`src/rtl/digest_serializer_if.sv`:
```
// ----------------------------------------------------------------------------
// digest_serializer_if
//   Bundles the two handshakes of the digest serializer into one interface:
//   the capture side facing f_permutation and the word stream facing the user.
//   Signal prefixes are from the serializer's point of view (i_ = into the
//   serializer, o_ = out of it).
//
//   i_stateBus  [IN_WIDTH]  wide hash state from f_permutation
//   i_inReady   [1]         digest on i_stateBus is final, held until o_inAck
//   o_inAck     [1]         capture strobe back to f_permutation
//   o_outData   [32]        current digest word
//   o_outValid  [1]         o_outData holds a valid word
//   i_outReady  [1]         user accepts o_outData this cycle
//   o_outLast   [1]         o_outData is the final word of the digest
//
//   slave  : serializer view
//   master : environment view (f_permutation + user side)
// ----------------------------------------------------------------------------
interface digest_serializer_if #(
    parameter int IN_WIDTH = 576
);
    logic [IN_WIDTH-1:0] i_stateBus;
    logic                i_inReady;
    logic                o_inAck;
    logic [31:0]         o_outData;
    logic                o_outValid;
    logic                i_outReady;
    logic                o_outLast;

    modport slave (
        input  i_stateBus,
        input  i_inReady,
        input  i_outReady,
        output o_inAck,
        output o_outData,
        output o_outValid,
        output o_outLast
    );

    modport master (
        output i_stateBus,
        output i_inReady,
        output i_outReady,
        input  o_inAck,
        input  o_outData,
        input  o_outValid,
        input  o_outLast
    );
endinterface

```
`src/rtl/digest_serializer.sv`:
```
// ----------------------------------------------------------------------------
// digest_serializer
//   Output-side counterpart of the input padder. When f_permutation signals
//   that its state holds a final digest, the top 32*DIGEST_WORDS bits are
//   captured into a shift buffer and streamed to the user as 32-bit words,
//   most significant word first, under a valid/ready handshake.
//
//   Parameters
//     IN_WIDTH      width of the f_permutation state bus
//     DIGEST_WORDS  32-bit words per digest (32*DIGEST_WORDS <= IN_WIDTH)
//
//   Ports
//     clk    rising-edge clock
//     rst_n  asynchronous active-low reset
//     bus    digest_serializer_if.slave (capture handshake + word stream)
// ----------------------------------------------------------------------------
module digest_serializer #(
    parameter int IN_WIDTH     = 576,
    parameter int DIGEST_WORDS = 16
) (
    input  logic               clk,
    input  logic               rst_n,
    digest_serializer_if.slave bus
);

    localparam int DIGEST_BITS = 32 * DIGEST_WORDS;
    localparam int COUNT_WIDTH = (DIGEST_WORDS > 1) ? $clog2(DIGEST_WORDS) : 1;
    localparam logic [COUNT_WIDTH-1:0] LAST_COUNT = COUNT_WIDTH'(DIGEST_WORDS - 1);

    typedef enum logic {
        IDLE = 1'b0,
        SEND = 1'b1
    } state_t;

    state_t                  r_state;
    logic [DIGEST_BITS-1:0]  r_buf;
    logic [COUNT_WIDTH-1:0]  r_count;
    logic                    r_outValid;
    logic                    r_outLast;

    logic                    w_handshake;
    logic                    w_lastHandshake;
    logic                    w_capture;
    logic [DIGEST_BITS-1:0]  w_digest;
    logic [COUNT_WIDTH-1:0]  w_countNext;
    logic                    w_unusedLow;

    assign w_digest        = bus.i_stateBus[IN_WIDTH-1 -: DIGEST_BITS];
    assign w_handshake     = r_outValid & bus.i_outReady;
    assign w_lastHandshake = w_handshake & r_outLast;
    assign w_countNext     = r_count + COUNT_WIDTH'(1);

    // A new digest may be taken when idle, or in the very cycle the last word
    // of the current digest is accepted so back-to-back digests leave no gap.
    // Gating with rst_n keeps the acknowledge quiet while reset is held.
    assign w_capture = rst_n & bus.i_inReady &
                       ((r_state == IDLE) | ((r_state == SEND) & w_lastHandshake));

    // State bits below the digest slice are intentionally not consumed.
    generate
        if (IN_WIDTH > DIGEST_BITS) begin : g_lowBits
            assign w_unusedLow = ^bus.i_stateBus[IN_WIDTH-DIGEST_BITS-1:0];
        end else begin : g_noLowBits
            assign w_unusedLow = 1'b0;
        end
    endgenerate

    // Output word and flags come only from registers; the acknowledge is the
    // one deliberately combinational path back to f_permutation.
    assign bus.o_inAck    = w_capture;
    assign bus.o_outData  = r_buf[DIGEST_BITS-1 -: 32];
    assign bus.o_outValid = r_outValid;
    assign bus.o_outLast  = r_outLast;

    // Serializer FSM. The buffer shifts left one word per accepted word, so
    // the current word is always the top 32 bits. out_last is precomputed
    // from the next count so it is a plain register at the output. When the
    // last word is accepted without a new capture the buffer shifts out to
    // zero, leaving the output word cleared while idle.
    always_ff @(posedge clk or negedge rst_n) begin
        if (!rst_n) begin
            r_state    <= IDLE;
            r_buf      <= '0;
            r_count    <= '0;
            r_outValid <= 1'b0;
            r_outLast  <= 1'b0;
        end else if (w_capture) begin
            r_state    <= SEND;
            r_buf      <= w_digest;
            r_count    <= '0;
            r_outValid <= 1'b1;
            r_outLast  <= (DIGEST_WORDS == 1);
        end else if (w_handshake) begin
            r_buf <= r_buf << 32;
            if (r_outLast) begin
                r_state    <= IDLE;
                r_count    <= '0;
                r_outValid <= 1'b0;
                r_outLast  <= 1'b0;
            end else begin
                r_count   <= w_countNext;
                r_outLast <= (w_countNext == LAST_COUNT);
            end
        end
    end

endmodule

```
`src/flat_wrapper.sv`:
```
// flat-port wrapper written by rule: the top's interface ports become plain ports
module digest_serializer_flat 
#(
    parameter int IN_WIDTH     = 576,
    parameter int DIGEST_WORDS = 16
)
  (clk, rst_n, bus_i_stateBus, bus_i_inReady, bus_i_outReady, bus_o_inAck, bus_o_outData, bus_o_outValid, bus_o_outLast);
  digest_serializer_if #(.IN_WIDTH(IN_WIDTH)) bus_i ();
  input  logic clk;
  input  logic rst_n;
  input wire logic [$bits(bus_i.i_stateBus)-1:0] bus_i_stateBus;
  input wire logic [$bits(bus_i.i_inReady)-1:0] bus_i_inReady;
  input wire logic [$bits(bus_i.i_outReady)-1:0] bus_i_outReady;
  output wire logic [$bits(bus_i.o_inAck)-1:0] bus_o_inAck;
  output wire logic [$bits(bus_i.o_outData)-1:0] bus_o_outData;
  output wire logic [$bits(bus_i.o_outValid)-1:0] bus_o_outValid;
  output wire logic [$bits(bus_i.o_outLast)-1:0] bus_o_outLast;
  assign bus_i.i_stateBus = bus_i_stateBus;
  assign bus_i.i_inReady = bus_i_inReady;
  assign bus_i.i_outReady = bus_i_outReady;
  assign bus_o_inAck = bus_i.o_inAck;
  assign bus_o_outData = bus_i.o_outData;
  assign bus_o_outValid = bus_i.o_outValid;
  assign bus_o_outLast = bus_i.o_outLast;
  digest_serializer #(.IN_WIDTH(IN_WIDTH), .DIGEST_WORDS(DIGEST_WORDS)) u_core (.clk(clk), .rst_n(rst_n), .bus(bus_i));
endmodule
```
`config.mk`:
```
export PLATFORM = ihp-sg13g2
export DESIGN_NAME = digest_serializer_flat
export DESIGN_NICKNAME = d
export VERILOG_FILES = /design/src/rtl/digest_serializer_if.sv /design/src/rtl/digest_serializer.sv /design/src/flat_wrapper.sv
export SDC_FILE = /design/constraint.sdc
export NUM_CORES = 1
export LEC_CHECK = 0
export BUFFER_PORTS_ARGS = -buffer_cell sg13g2_buf_2
export CAP_MARGIN = 20
export CORE_MARGIN = 24
export CORE_UTILIZATION = 56
export DETAILED_ROUTE_END_ITERATION = 6
export PLACE_DENSITY_LB_ADDON = 0.15
export SLEW_MARGIN = 15
export SYNTH_ARGS = -nofsm -noshare
export SYNTH_HDL_FRONTEND = slang
export SYNTH_SLANG_ARGS = --single-unit
```
`constraint.sdc`:
```
create_clock -name clk -period 3.3 [get_ports clk]
set_clock_uncertainty 0.15 [all_clocks]
set_input_delay 0 -clock clk [delete_from_list [all_inputs] [get_ports clk]]
set_output_delay 0 -clock clk [all_outputs]
set_load 0.1 [all_outputs]
```
==> results summary, run 1 <==
In the global route stage, overall resource usage came out at 14.4%. The total number of tap cells is 0. The die area is 0.120 sq mm. The worst hold path passes through 4 cells.

The height of the die is 346 um. VDD sags by at most 6.64 mV. The number of cells produced by synthesis is 2,788. The area share of and/or/nand/nor cells after synthesis came out at 9.04%. In this run the critical register-to-register path is launched from u_core.bus.o_outLast$_DFFE_PN0P_. In this run the tightest slew margin relative to its limit is 88.3%. The wire length of the first global-routing pass is 200 mm.

The post-synthesis to final-layout area growth is 27.7%. The layer flagged by global routing as most heavily used is Metal2. The layout has 3,566 filler cells. Routability-driven placement finished with a final weighted congestion of 0.599. The sequential area share after synthesis is 51.0%. The number of hold violations in the final report is 0. Global routing used 19.7% of the available Metal3 tracks.

Summed over all nets, wire length on Metal4 after detailed routing comes to 12.8 mm. The initial core utilization came out at 56.7%. The number of warnings printed during yosys synthesis is 1. The count of max-cap constraint violations came out at 0.

The hold-fix buffer count after cts came out at 518. Post-CTS repair changed the size of 0 cells. The number of levels in the clock H-tree came out at 4.

The share of the cycle needed by the critical path after routing is 71.1%. The run finished, with violations left. The clock root buffer master is sg13g2_buf_16. The number of clock sinks came out at 518. In this run the critical register-to-register path is captured at u_core.r_buf[59]$_DFFE_PN0P_. After detailed routing, the number of vias per cell comes to 6.35. The routed wire length on Metal3 is 53.0 mm. Across the whole layout, storage elements account for 0.0254 sq mm. Of the total synthesized cell area, the portion taken by XOR and XNOR cells is 0.0583%. The number of max-slew violations in the final report is 0. Across all layers, the routed design uses 26,100 vias.

The critical-path maximum fanout came out at 8. The fraction of final layout cells with drive strength greater than 1 came out at 15.9%. Static timing analysis puts the maximum clock frequency at 426 MHz.

The worst hold path terminates at u_core.r_buf[15]$_DFFE_PN0P_. The number of iterations in the first detailed-routing pass came out at 5. When the netlist entered floorplanning its net count stood at 3,368.

The critical path arrival is 2.33 ns. Hold timing on the final database bottoms out at a slack of 0.0922 ns. The total setup buffers inserted after CTS is 0.

The detailed router put a total of 71.2 mm of wire on Metal2. The remaining global-route overflow came out at 0. The Metal2 usage in global routing is 37.4%. Entering global routing, the biggest net connects 17 pins. The number of core rows came out at 78. The shortest clock period the worst path allows after layout is 2.35 ns. The clock tree buffer depth came out at 3. The data required time at the worst endpoint is 3.28 ns. The worst setup path is captured at an async pin. The post-route antenna net violation count is 0. After routing, the total negative slack on setup checks comes to 0 ns. The number of max-fanout violations in the final report came out at 1. The number of storage elements in the synthesis netlist came out at 518. The count of nets after finishing came out at 4,682. The half-perimeter wire length of the detailed placement result came out at 93.7 mm. The checks that failed: max-fanout violations. The DRC violation total after the first TritonRoute iteration came out at 2,305. The dominant combinational cell family by area after synthesis is compound AO/OA/AOI/OAI gates. The clock insertion delay at the later pin of the skew report came out at 0.33 ns. The path depth of the worst reg2reg path came out at 9. Leaving out fill and tap cells, the most frequent cell in the layout is sg13g2_buf_2. The ratio of total power to cell area is 377 mW/mm^2. Setup repair after global routing left no endpoint under its margin.

The startpoint identified for the worst hold timing path is bus_i_stateBus[79]. In this run the worst hold path is classified as input port to flop. The area of the core came out at 0.0879 sq mm. The number of antenna violations at the first check in global routing is 0. The via count of the first global-routing pass is 25,900. The detailed-route wire length per cell came out at 33.4 um. The clock slew at the register clock pins of the worst setup and hold paths came out at 0.02 ns. The overall power after layout came out at 24.0 mW. The clock tree from TritonCTS is built. Global routing consumed, on the Metal4 layer, 2.57% of the routing resources.

The worst setup path is launched from an input port. The total of endpoints with negative setup slack in the final report came out at 0. The post-synthesis mux area share is 0%. The number of top-level pins came out at 615. The total area of multi-input combinational cells came out at 0.0145 sq mm.

The cell area after technology mapping is 0.0498 sq mm. The repair_antennas step left the layout with diodes totalling 0. Buffers placed on the I/O ports in this run total 550.

The worst setup path is of the input port to async pin kind. The setup slack on the worst flop-to-flop path came out at 1.15 ns. The final wirelength is 137 mm.

The count of different cell masters after synthesis came out at 21. The transition time of the tightest slew-check pin came out at 0.294 ns. Leaving out fill and tap cells, the most frequent cells in the layout are 552 x sg13g2_buf_2, 518 x sg13g2_dlygate4sd3_1, 518 x sg13g2_dfrbpq_1. Averaged over all synthesized cells, the footprint is 17.9 sq um.

The number of buffers created by CTS came out at 82. The remaining design rule violation count came out at 0. The analysis attributes to cell leakage a power of 2180 nW. The die is 346 um wide. The synthesized netlist devotes 20.1% of its cell area to compound gates.
[worst max path at each step]
stage	startpoint	to
3_5_place_dp	rst_n	u_core.r_buf[508]$_DFFE_PN0P_
4_1_cts	rst_n	u_core.r_buf[509]$_DFFE_PN0P_
6_report	rst_n	u_core.r_buf[509]$_DFFE_PN0P_
3_3_place_gp	rst_n	u_core.r_buf[508]$_DFFE_PN0P_
5_1_grt	rst_n	u_core.r_buf[509]$_DFFE_PN0P_
2_1_floorplan	u_core.r_state$_DFFE_PN0P_	u_core.r_buf[51]$_DFFE_PN0P_
[synth_stat cells (all sizes together)]
library cell,count,area [sq um]
nand3,1,9.07
nand2,10,76.2
a21oi,483,4390
a22oi,512,5550
and2,1,10.9
dfrbpq,518,25400
inv,514,2800
nor2,1,7.26
nand2b,481,4360
buf,257,7110
xnor2,1,14.5
xor2,1,14.5
nand4,1,10.9
nand3b,2,25.4
o21ai,5,45.4
[cells by family (layout without fill, tap and decap cells)]
| logic type | Yosys count | count (layout) |
|---|---|---|
| AOI/OAI and AO/OA | 1000 | 1000 |
| DFF | 518 | 518 |
| xor gates and xnor gates | 2 | 2 |
| and+or+nand+nor | 497 | 497 |
| buffers and inverters | 771 | 2099 |
[through the flow]
stage	setup WS, ns	std cells	instance area, sq um	utilization [%]
detailed placement	1.03	3500	50800	57.8
finish	0.952	4116	63600	72.4
global route	0.884	4116	63600	72.4
floorplan	1.75	2788	49800	-
global placement	1.13	3500	50800	57.8
CTS	1.03	4116	63600	72.4
[flip-flops by register name, indices dropped and copies added (netlist names)]
signal                flops
u_core.bus.o_outLast      1
u_core.r_state            1
u_core.r_count            4
u_core.r_buf            512
[worst max-delay path, stage by stage]
cell and delay [ns]:
sg13g2_dlygate4sd3_1 0.35, sg13g2_buf_2 0.20, sg13g2_buf_2 0.23, sg13g2_buf_1 0.22
sg13g2_buf_1 0.24, sg13g2_buf_1 0.27, sg13g2_buf_1 0.25, sg13g2_buf_1 0.26
sg13g2_buf_1 0.28
[area by class of cell]
type	instances	share of cell area, %
Sequential cell	518	39.9
Timing Repair Buffer	1487	25.9
Multi-Input combinational cell	1499	22.9
Clock buffer	97	6.92
Inverter	514	4.40
Clock inverter	1	0.0114
[metal layers]
layer	share of wire [%]	up-vias
Metal4	9.3	34
Metal1	-	12400
Metal3	39	1429
Metal5	0.26	-
Metal2	52	12300
[where the power goes]
group / switching (mW) / internal [mW]
Sequential: 1.03 / 11.5
Clock: 2.01 / 4.26
Combinational: 3.08 / 2.04
(Power assumes the default switching activity.)
==> inputs of run 2 (changes only) <==
- clock period: 3.3 -> 2.3 ns (I/O delays scaled with it)
==> results summary, run 2 (synthesis gave the netlist of run 1 again) <==
The clock root buffer master is sg13g2_buf_16 (unchanged). The total of endpoints with negative setup slack in the final report came to 0 (unchanged). The maximum ir drop on the vdd rail is 6.95 mV (was 6.64 mV). The ratio of total power to cell area was 538 mW/mm^2 (was 377 mW/mm^2). The worst flop-to-flop path endpoint is u_core.r_buf[158]$_DFFE_PN0P_ (was u_core.r_buf[59]$_DFFE_PN0P_).

The post-route antenna net violation count came out at 0 (unchanged). The height of the die was 346 um (unchanged). The maximum number of pins on one net before global-route repair came to 17 (unchanged). Result of the run: complete, but fails checks (unchanged). The half-perimeter wire length of the detailed placement result came out at 94.5 mm (was 93.7 mm). The routability congestion estimate came out at 0.600 (was 0.599). The die outline width came to 346 um (unchanged).

The critical path launch point type is a flop (was input port). The number of hold violations in the final report came out at 0 (unchanged). The summed negative setup slack over all endpoints is 0 ns (unchanged). The clock insertion delay at the later pin of the skew report is 0.33 ns (about the same).

The final wirelength came to 138 mm (was 137 mm). Unrepaired setup endpoints after global routing: no (unchanged). The remaining global-route overflow is 0 (unchanged). The part of the power in combinational logic is 21.6% (was 21.4%).

The number of iterations in the first detailed-routing pass is 5 (unchanged). The port buffer count is 550 (unchanged). The worst hold-check path type is input port to async pin (was input port to flop). The relative contribution of the clock network to total power is 26.1% (was 26.2%). The number of core rows came out at 78 (unchanged). The hold-fix buffer count after cts came out at 516 (was 518). The path depth of the worst reg2reg path came out at 8 (was 9). The DRC violation total after the first TritonRoute iteration is 2,243 (was 2,305).

The relative contribution of sequential cells to total power is 52.3% (was 52.5%). The total setup buffers inserted after CTS came out at 0 (unchanged). The area of the core came out at 0.0879 sq mm (unchanged).

The share of the cycle needed by the critical path after routing came out at 80.9%. The reg-to-reg critical path startpoint is u_core.bus.o_outLast$_DFFE_PN0P_ (unchanged). The category of the critical setup timing path is flop to flop (was input port to async pin).

The transition time of the tightest slew-check pin came out at 0.313 ns (was 0.294 ns). The number of max-fanout violations in the final report is 1 (unchanged). The switching fraction of total power came out at 25.6% (was 25.5%). The detailed-route wire length per cell came to 33.1 um (was 33.4 um). The post-detailed-route via-to-cell ratio came to 6.28 (was 6.35).

The critical path arrival came out at 1.89 ns (was 2.33 ns). The number of antenna violations at the first check in global routing is 1 (was 0). The largest register by flop count was u_core.r_buf (unchanged). The via count of the first global-routing pass came to 26,000 (was 25,900). The most common cell after layout, fill and taps aside is sg13g2_buf_2 (unchanged). The wire length of the first global-routing pass is 199 mm (was 200 mm). The kind of end point of the critical path is a flop (was async pin). The post-synthesis to final-layout area growth came out at 28.7% (was 27.7%). The remaining design rule violation count came out at 0 (unchanged). The count of max-cap constraint violations was 0 (unchanged). The clock tree from TritonCTS is built (unchanged). Failing checks: max-fanout violations (unchanged).

The setup slack on the worst flop-to-flop path came out at 0.44 ns (was 1.15 ns). The data required time at the worst endpoint came out at 2.33 ns (was 3.28 ns). The number of max-slew violations in the final report is 0 (unchanged). The post-cts gate resize count is 0 (unchanged). The die area is 0.120 sq mm (unchanged). The leakage component of the power came out at 2140 nW (was 2180 nW). Most frequent cells in the layout: 578 x sg13g2_buf_2, 518 x sg13g2_dfrbpq_1, 516 x sg13g2_dlygate4sd3_1 (was 552 x sg13g2_buf_2, 518 x sg13g2_dlygate4sd3_1, 518 x sg13g2_dfrbpq_1). Largest registers ranked by flip-flop count: u_core.r_buf (512), u_core.r_count (4) (unchanged). The smallest clock period supported by the final layout is computed as 1.86 ns. The count of nets after finishing is 4,718 (was 4,682). The initial core utilization came out at 56.7% (unchanged).

The clock slew at the register clock pins of the worst setup and hold paths came out at 0.03 ns (was 0.02 ns). The number of top-level pins is 615 (unchanged). The internal power is 25.7 mW (was 17.9 mW). The critical-path maximum fanout is 8 (unchanged).

The total number of tap cells is 0 (unchanged). The power spent charging and discharging nets is 8.82 mW (was 6.12 mW). The clock tree buffer depth came out at 3 (unchanged). The number of buffers created by CTS came out at 82 (unchanged). The overall power after layout came out at 34.5 mW (was 24.0 mW). The tightest slew margin relative to the limit is 87.5% (was 88.3%). The number of clock sinks is 518 (unchanged). The upper clock frequency limit came out at 537 MHz.

The number of levels in the clock H-tree came out at 4 (unchanged). The fraction of final layout cells with drive strength greater than 1 was 16.7% (was 15.9%). The overall via count from detail_route is 26,100 (about the same). The overall routing resource usage came out at 14.4% (about the same).

The number of flip-flops under the largest register name came out at 512 (unchanged).
[run 2: cell types whose count changed in the layout (fill, tap and decap cells not counted)]
cell,delta
sg13g2_buf_2,+26
sg13g2_buf_8,+11
sg13g2_dlygate4sd3_1,-2
sg13g2_antennanp,+1
sg13g2_buf_16,+1
[run 2: worst max path at each step]
stage / from / endpoint / slack, ns / cells past startpoint
3_3_place_gp: rst_n / u_core.r_buf[472]$_DFFE_PN0P_ / 0.53 / 6
5_1_grt: u_core.bus.o_outLast$_DFFE_PN0P_ / u_core.r_buf[158]$_DFFE_PN0P_ / 0.30 / 8
4_1_cts: u_core.bus.o_outLast$_DFFE_PN0P_ / bus_o_inAck / 0.42 / 6
2_1_floorplan: u_core.r_state$_DFFE_PN0P_ / u_core.r_buf[51]$_DFFE_PN0P_ / 0.75 / 8
3_5_place_dp: rst_n / u_core.r_buf[472]$_DFFE_PN0P_ / 0.47 / 6
6_report: u_core.bus.o_outLast$_DFFE_PN0P_ / u_core.r_buf[158]$_DFFE_PN0P_ / 0.44 / 8
[run 2: per-stage QoR]
stage / cell area (sq um) / std cells / hold slack [ns] / util, % / setup slack, ns
floorplan: 49800 / 2788 / -0.0530 / - / 0.747
global placement: 51300 / 3536 / 0.0430 / 58.3 / 0.528
detailed placement: 51300 / 3538 / 0.0420 / 58.4 / 0.473
CTS: 64100 / 4152 / 0.00372 / 73.0 / 0.424
global route: 64100 / 4153 / 0.0317 / 73.0 / 0.296
finish: 64100 / 4153 / 0.0256 / 73.0 / 0.438
[run 2: routing by layer]
metal | part of all wire [%] | wire, um | vias up | global-route usage [%]
Metal1 | - | - | 12500 | -
Metal2 | 52 | 71600 | 12300 | 37.3
Metal3 | 39 | 54000 | 1299 | 20.0
Metal4 | 8.7 | 12000 | 18 | 2.34
Metal5 | 0.025 | 34 | - | 0
[run 2: layout make-up]
| type | instances | area (sq um) |
|---|---|---|
| inverter | 514 | 2800 |
| antenna | 1 | 5.44 |
| timing repair buffer | 1523 | 17000 |
| clock buffer | 97 | 4400 |
| sequential | 518 | 25400 |
| multi-input combinational | 1499 | 14500 |
| clock inverter | 1 | 7.26 |
| fill | 3587 | 23800 |
[run 2: power groups by stage]
| stage | combinational [mW] | clock [mW] | sequential (mW) |
|---|---|---|---|
| CTS | 7.16 | 9.00 | 18.0 |
| global placement | 6.40 | 0 | 18.0 |
| floorplan | 5.73 | 0 | 17.4 |
| global route | 8.13 | 9.36 | 18.3 |
| detailed placement | 6.53 | 0 | 18.1 |
| finish | 7.45 | 9.01 | 18.0 |
[run 2: worst max-delay path, cell delays in order (launching register included)]
cell and delay [ns]:
sg13g2_dfrbpq_1 0.21, sg13g2_nand2_1 0.10, sg13g2_a21oi_2 0.29, sg13g2_buf_2 0.22, sg13g2_buf_1 0.18, sg13g2_buf_2 0.16, sg13g2_buf_1 0.15, sg13g2_a21oi_1 0.13
sg13g2_a22oi_1 0.12
==> inputs of run 3 (changes only) <==
- CORE_UTILIZATION: 56 -> 51
- clock period: 2.3 -> 1.6 ns (I/O delays scaled with it)
==> results summary, run 3 (synthesis gave the netlist of run 1 again) <==
The final non-filler cell area is 0.0650 sq mm (was 0.0641 sq mm). The count of nets after finishing came out at 4,771 (was 4,718). The critical path arrival came to 1.59 ns (was 1.89 ns). The total number of tap cells came out at 0 (unchanged).

The most common cell after layout, fill and taps aside is sg13g2_buf_2 (unchanged). The leakage component of the power was 2660 nW (was 2140 nW). The DRC violation total after the first TritonRoute iteration is 1,712 (was 2,243). The initial core utilization is 51.4% (was 56.7%). The number of max-slew violations in the final report was 0 (unchanged). The category of the critical setup timing path is input port to flop (was flop to flop). The number of iterations in the first detailed-routing pass is 5 (unchanged). The clock tree buffer depth is 3 (unchanged). The maximum ir drop on the vdd rail came out at 28.8 mV (was 6.95 mV).

Unrepaired setup endpoints after global routing: no (unchanged). The data required time at the worst endpoint is 1.65 ns (was 2.33 ns). The number of core rows was 82 (was 78).

The remaining global-route overflow was 0 (unchanged). The smallest hold slack is 0.0702 ns (was 0.0256 ns). The worst hold-check path type is input port to flop (was input port to async pin).

Result of the run: complete, but fails checks (unchanged). The die area came out at 0.130 sq mm (was 0.120 sq mm). The overall routing resource usage is 13.9% (was 14.4%). The detailed-route wire length per cell is 34.0 um (was 33.1 um). The number of clock sinks was 518 (unchanged). The clock insertion delay at the later pin of the skew report came out at 0.34 ns (was 0.33 ns). The kind of end point of the critical path was a flop (unchanged). The final wirelength is 143 mm (was 138 mm). The total of endpoints with negative setup slack in the final report came out at 0 (unchanged). The overall power after layout is 49.8 mW (was 34.5 mW).

For the finished layout, the period the worst path requires is 1.54 ns. The placed cell area came out at 0.0521 sq mm (was 0.0513 sq mm). The number of cells in the finished layout apart from fillers is 4,205 (was 4,153). The count of max-cap constraint violations is 0 (unchanged). The highest signal layer in the routed design is Metal5 (unchanged).

The clock root buffer master is sg13g2_buf_16 (unchanged). The clock slew at the register clock pins of the worst setup and hold paths is 0.02 ns (was 0.03 ns). The largest register by flop count was u_core.r_buf (unchanged). The wire length of the first global-routing pass is 207 mm (was 199 mm). The remaining design rule violation count was 0 (unchanged). The summed negative setup slack over all endpoints came out at 0 ns (unchanged). The via count of the first global-routing pass came out at 26,700 (was 26,000). The ratio of total power to cell area came to 766 mW/mm^2 (was 538 mW/mm^2). The Metal2 routed wirelength after detailed routing came out at 69.3 mm (was 71.6 mm). The number of fill cells is 4,267 (was 3,587). The routed wire length on Metal3 is 66.2 mm (was 54.0 mm). The clock tree from TritonCTS was built (unchanged).

The number of buffers created by CTS is 82 (unchanged). Failing checks: max-fanout violations (unchanged). The post-detailed-route via-to-cell ratio came out at 6.14 (was 6.28).

The number of levels in the clock H-tree is 4 (unchanged). The transition time of the tightest slew-check pin came out at 0.257 ns (was 0.313 ns). The number of flip-flops under the largest register name is 512 (unchanged).

The height of the die came out at 361 um (was 346 um). The number of hold violations in the final report was 0 (unchanged). The maximum number of pins on one net before global-route repair came out at 17 (unchanged). The upper clock frequency limit is 650 MHz. The total placed cells including tap cells came out at 3,588 (was 3,538). The number of top-level pins is 615 (unchanged).

The overall via count from detail_route came to 25,800 (was 26,100). The critical-path maximum fanout is 8 (unchanged). The number of max-fanout violations in the final report came out at 1 (unchanged).

The area of the core is 0.0969 sq mm (was 0.0879 sq mm). The post-synthesis to final-layout area growth came to 30.5% (was 28.7%). The port buffer count is 550 (unchanged).

The die outline width came out at 361 um (was 346 um). The number of antenna violations at the first check in global routing was 0 (was 1). The half-perimeter wire length of the detailed placement result is 100 mm (was 94.5 mm). The fraction of final layout cells with drive strength greater than 1 is 18.2% (was 16.7%). The antenna diode instance count came out at 0 (was 1). The critical path launch point type is an input port (was flop). The share of the cycle needed by the critical path after routing is 96.2%. The routability congestion estimate is 0.618 (was 0.600). The tightest slew margin relative to the limit was 89.8% (was 87.5%). The wire length on Metal4 came out at 7.40 mm (was 12.0 mm). The post-route antenna net violation count came out at 0 (unchanged). Most frequent cells in the layout: 617 x sg13g2_buf_2, 518 x sg13g2_dlygate4sd3_1, 516 x sg13g2_dfrbpq_1 (was 578 x sg13g2_buf_2, 518 x sg13g2_dfrbpq_1, 516 x sg13g2_dlygate4sd3_1). Largest registers ranked by flip-flop count: u_core.r_buf (512), u_core.r_count (4) (unchanged).
run 3: changes by cell type in the layout (fill, tap and decap cells not counted), sizes merged:
cell	delta
antennanp	-1
dlygate4sd3	+2
buf	+51
run 3: power by group:
part / total, mW / switching, mW / internal [mW]
registers: 25.9 / 2.11 / 23.8
clock network: 12.9 / 4.12 / 8.79
logic: 11.0 / 6.48 / 4.47
run 3: cell type report:
cell class	instances	area [sq um]	share of cell area, %
Clock buffer	97	4400	6.77
Clock inverter	1	7.26	0.0112
Inverter	514	2800	4.30
Multi-Input combinational cell	1499	14500	22.4
Sequential cell	518	25400	39.0
Timing Repair Buffer	1576	17900	27.5
run 3: worst max-delay path, cell delays in order:
cell                  delay, ns
sg13g2_dlygate4sd3_1       0.35
sg13g2_buf_2               0.15
sg13g2_nand2_1             0.11
sg13g2_a21oi_2             0.10
sg13g2_buf_1               0.11
sg13g2_buf_8               0.11
sg13g2_buf_8               0.10
sg13g2_buf_1               0.16
sg13g2_buf_2               0.17
sg13g2_a21oi_1             0.13
sg13g2_a22oi_1             0.11
run 3: stage by stage:
step,setup WS (ns),util (%)
3_5_place_dp,-0.0452,53.8
3_3_place_gp,0.162,53.8
2_1_floorplan,0.0467,-
5_1_grt,0.000186,67.1
6_report,0.0611,67.1
4_1_cts,0.00427,67.1
run 3: layer usage:
layer | track usage, % | up-vias
Metal5 | 0 | -
Metal4 | 0.832 | 18
Metal3 | 23.1 | 1005
Metal2 | 32.5 | 12200
Metal1 | - | 12600
run 3: timing repair:
action	4_1_cts	5_1_grt
endpoints found under the setup margin	14	148
hold endpoints to repair	527	0
cloned	0	0
setup buffers	1	0
pin swaps	1	0
resized for setup	5	17
hold buffers	518	0
run 3: final timing paths:
kind / to / slack (ns) / startpoint / cells past startpoint
worst max-delay path: u_core.r_buf[159]$_DFFE_PN0P_ / 0.06 / rst_n / 11
worst min-delay path: u_core.r_buf[1]$_DFFE_PN0P_ / 0.07 / bus_i_stateBus[65] / 4
worst max register to register: u_core.r_buf[159]$_DFFE_PN0P_ / 0.07 / u_core.bus.o_outLast$_DFFE_PN0P_ / 9
worst min register to register: u_core.r_buf[238]$_DFFE_PN0P_ / 0.14 / u_core.r_buf[206]$_DFFE_PN0P_ / 2
max in group asynchronous: u_core.r_buf[398]$_DFFE_PN0P_ / 0.14 / rst_n / 7
min in group asynchronous: u_core.r_buf[222]$_DFFE_PN0P_ / 0.26 / rst_n / 3
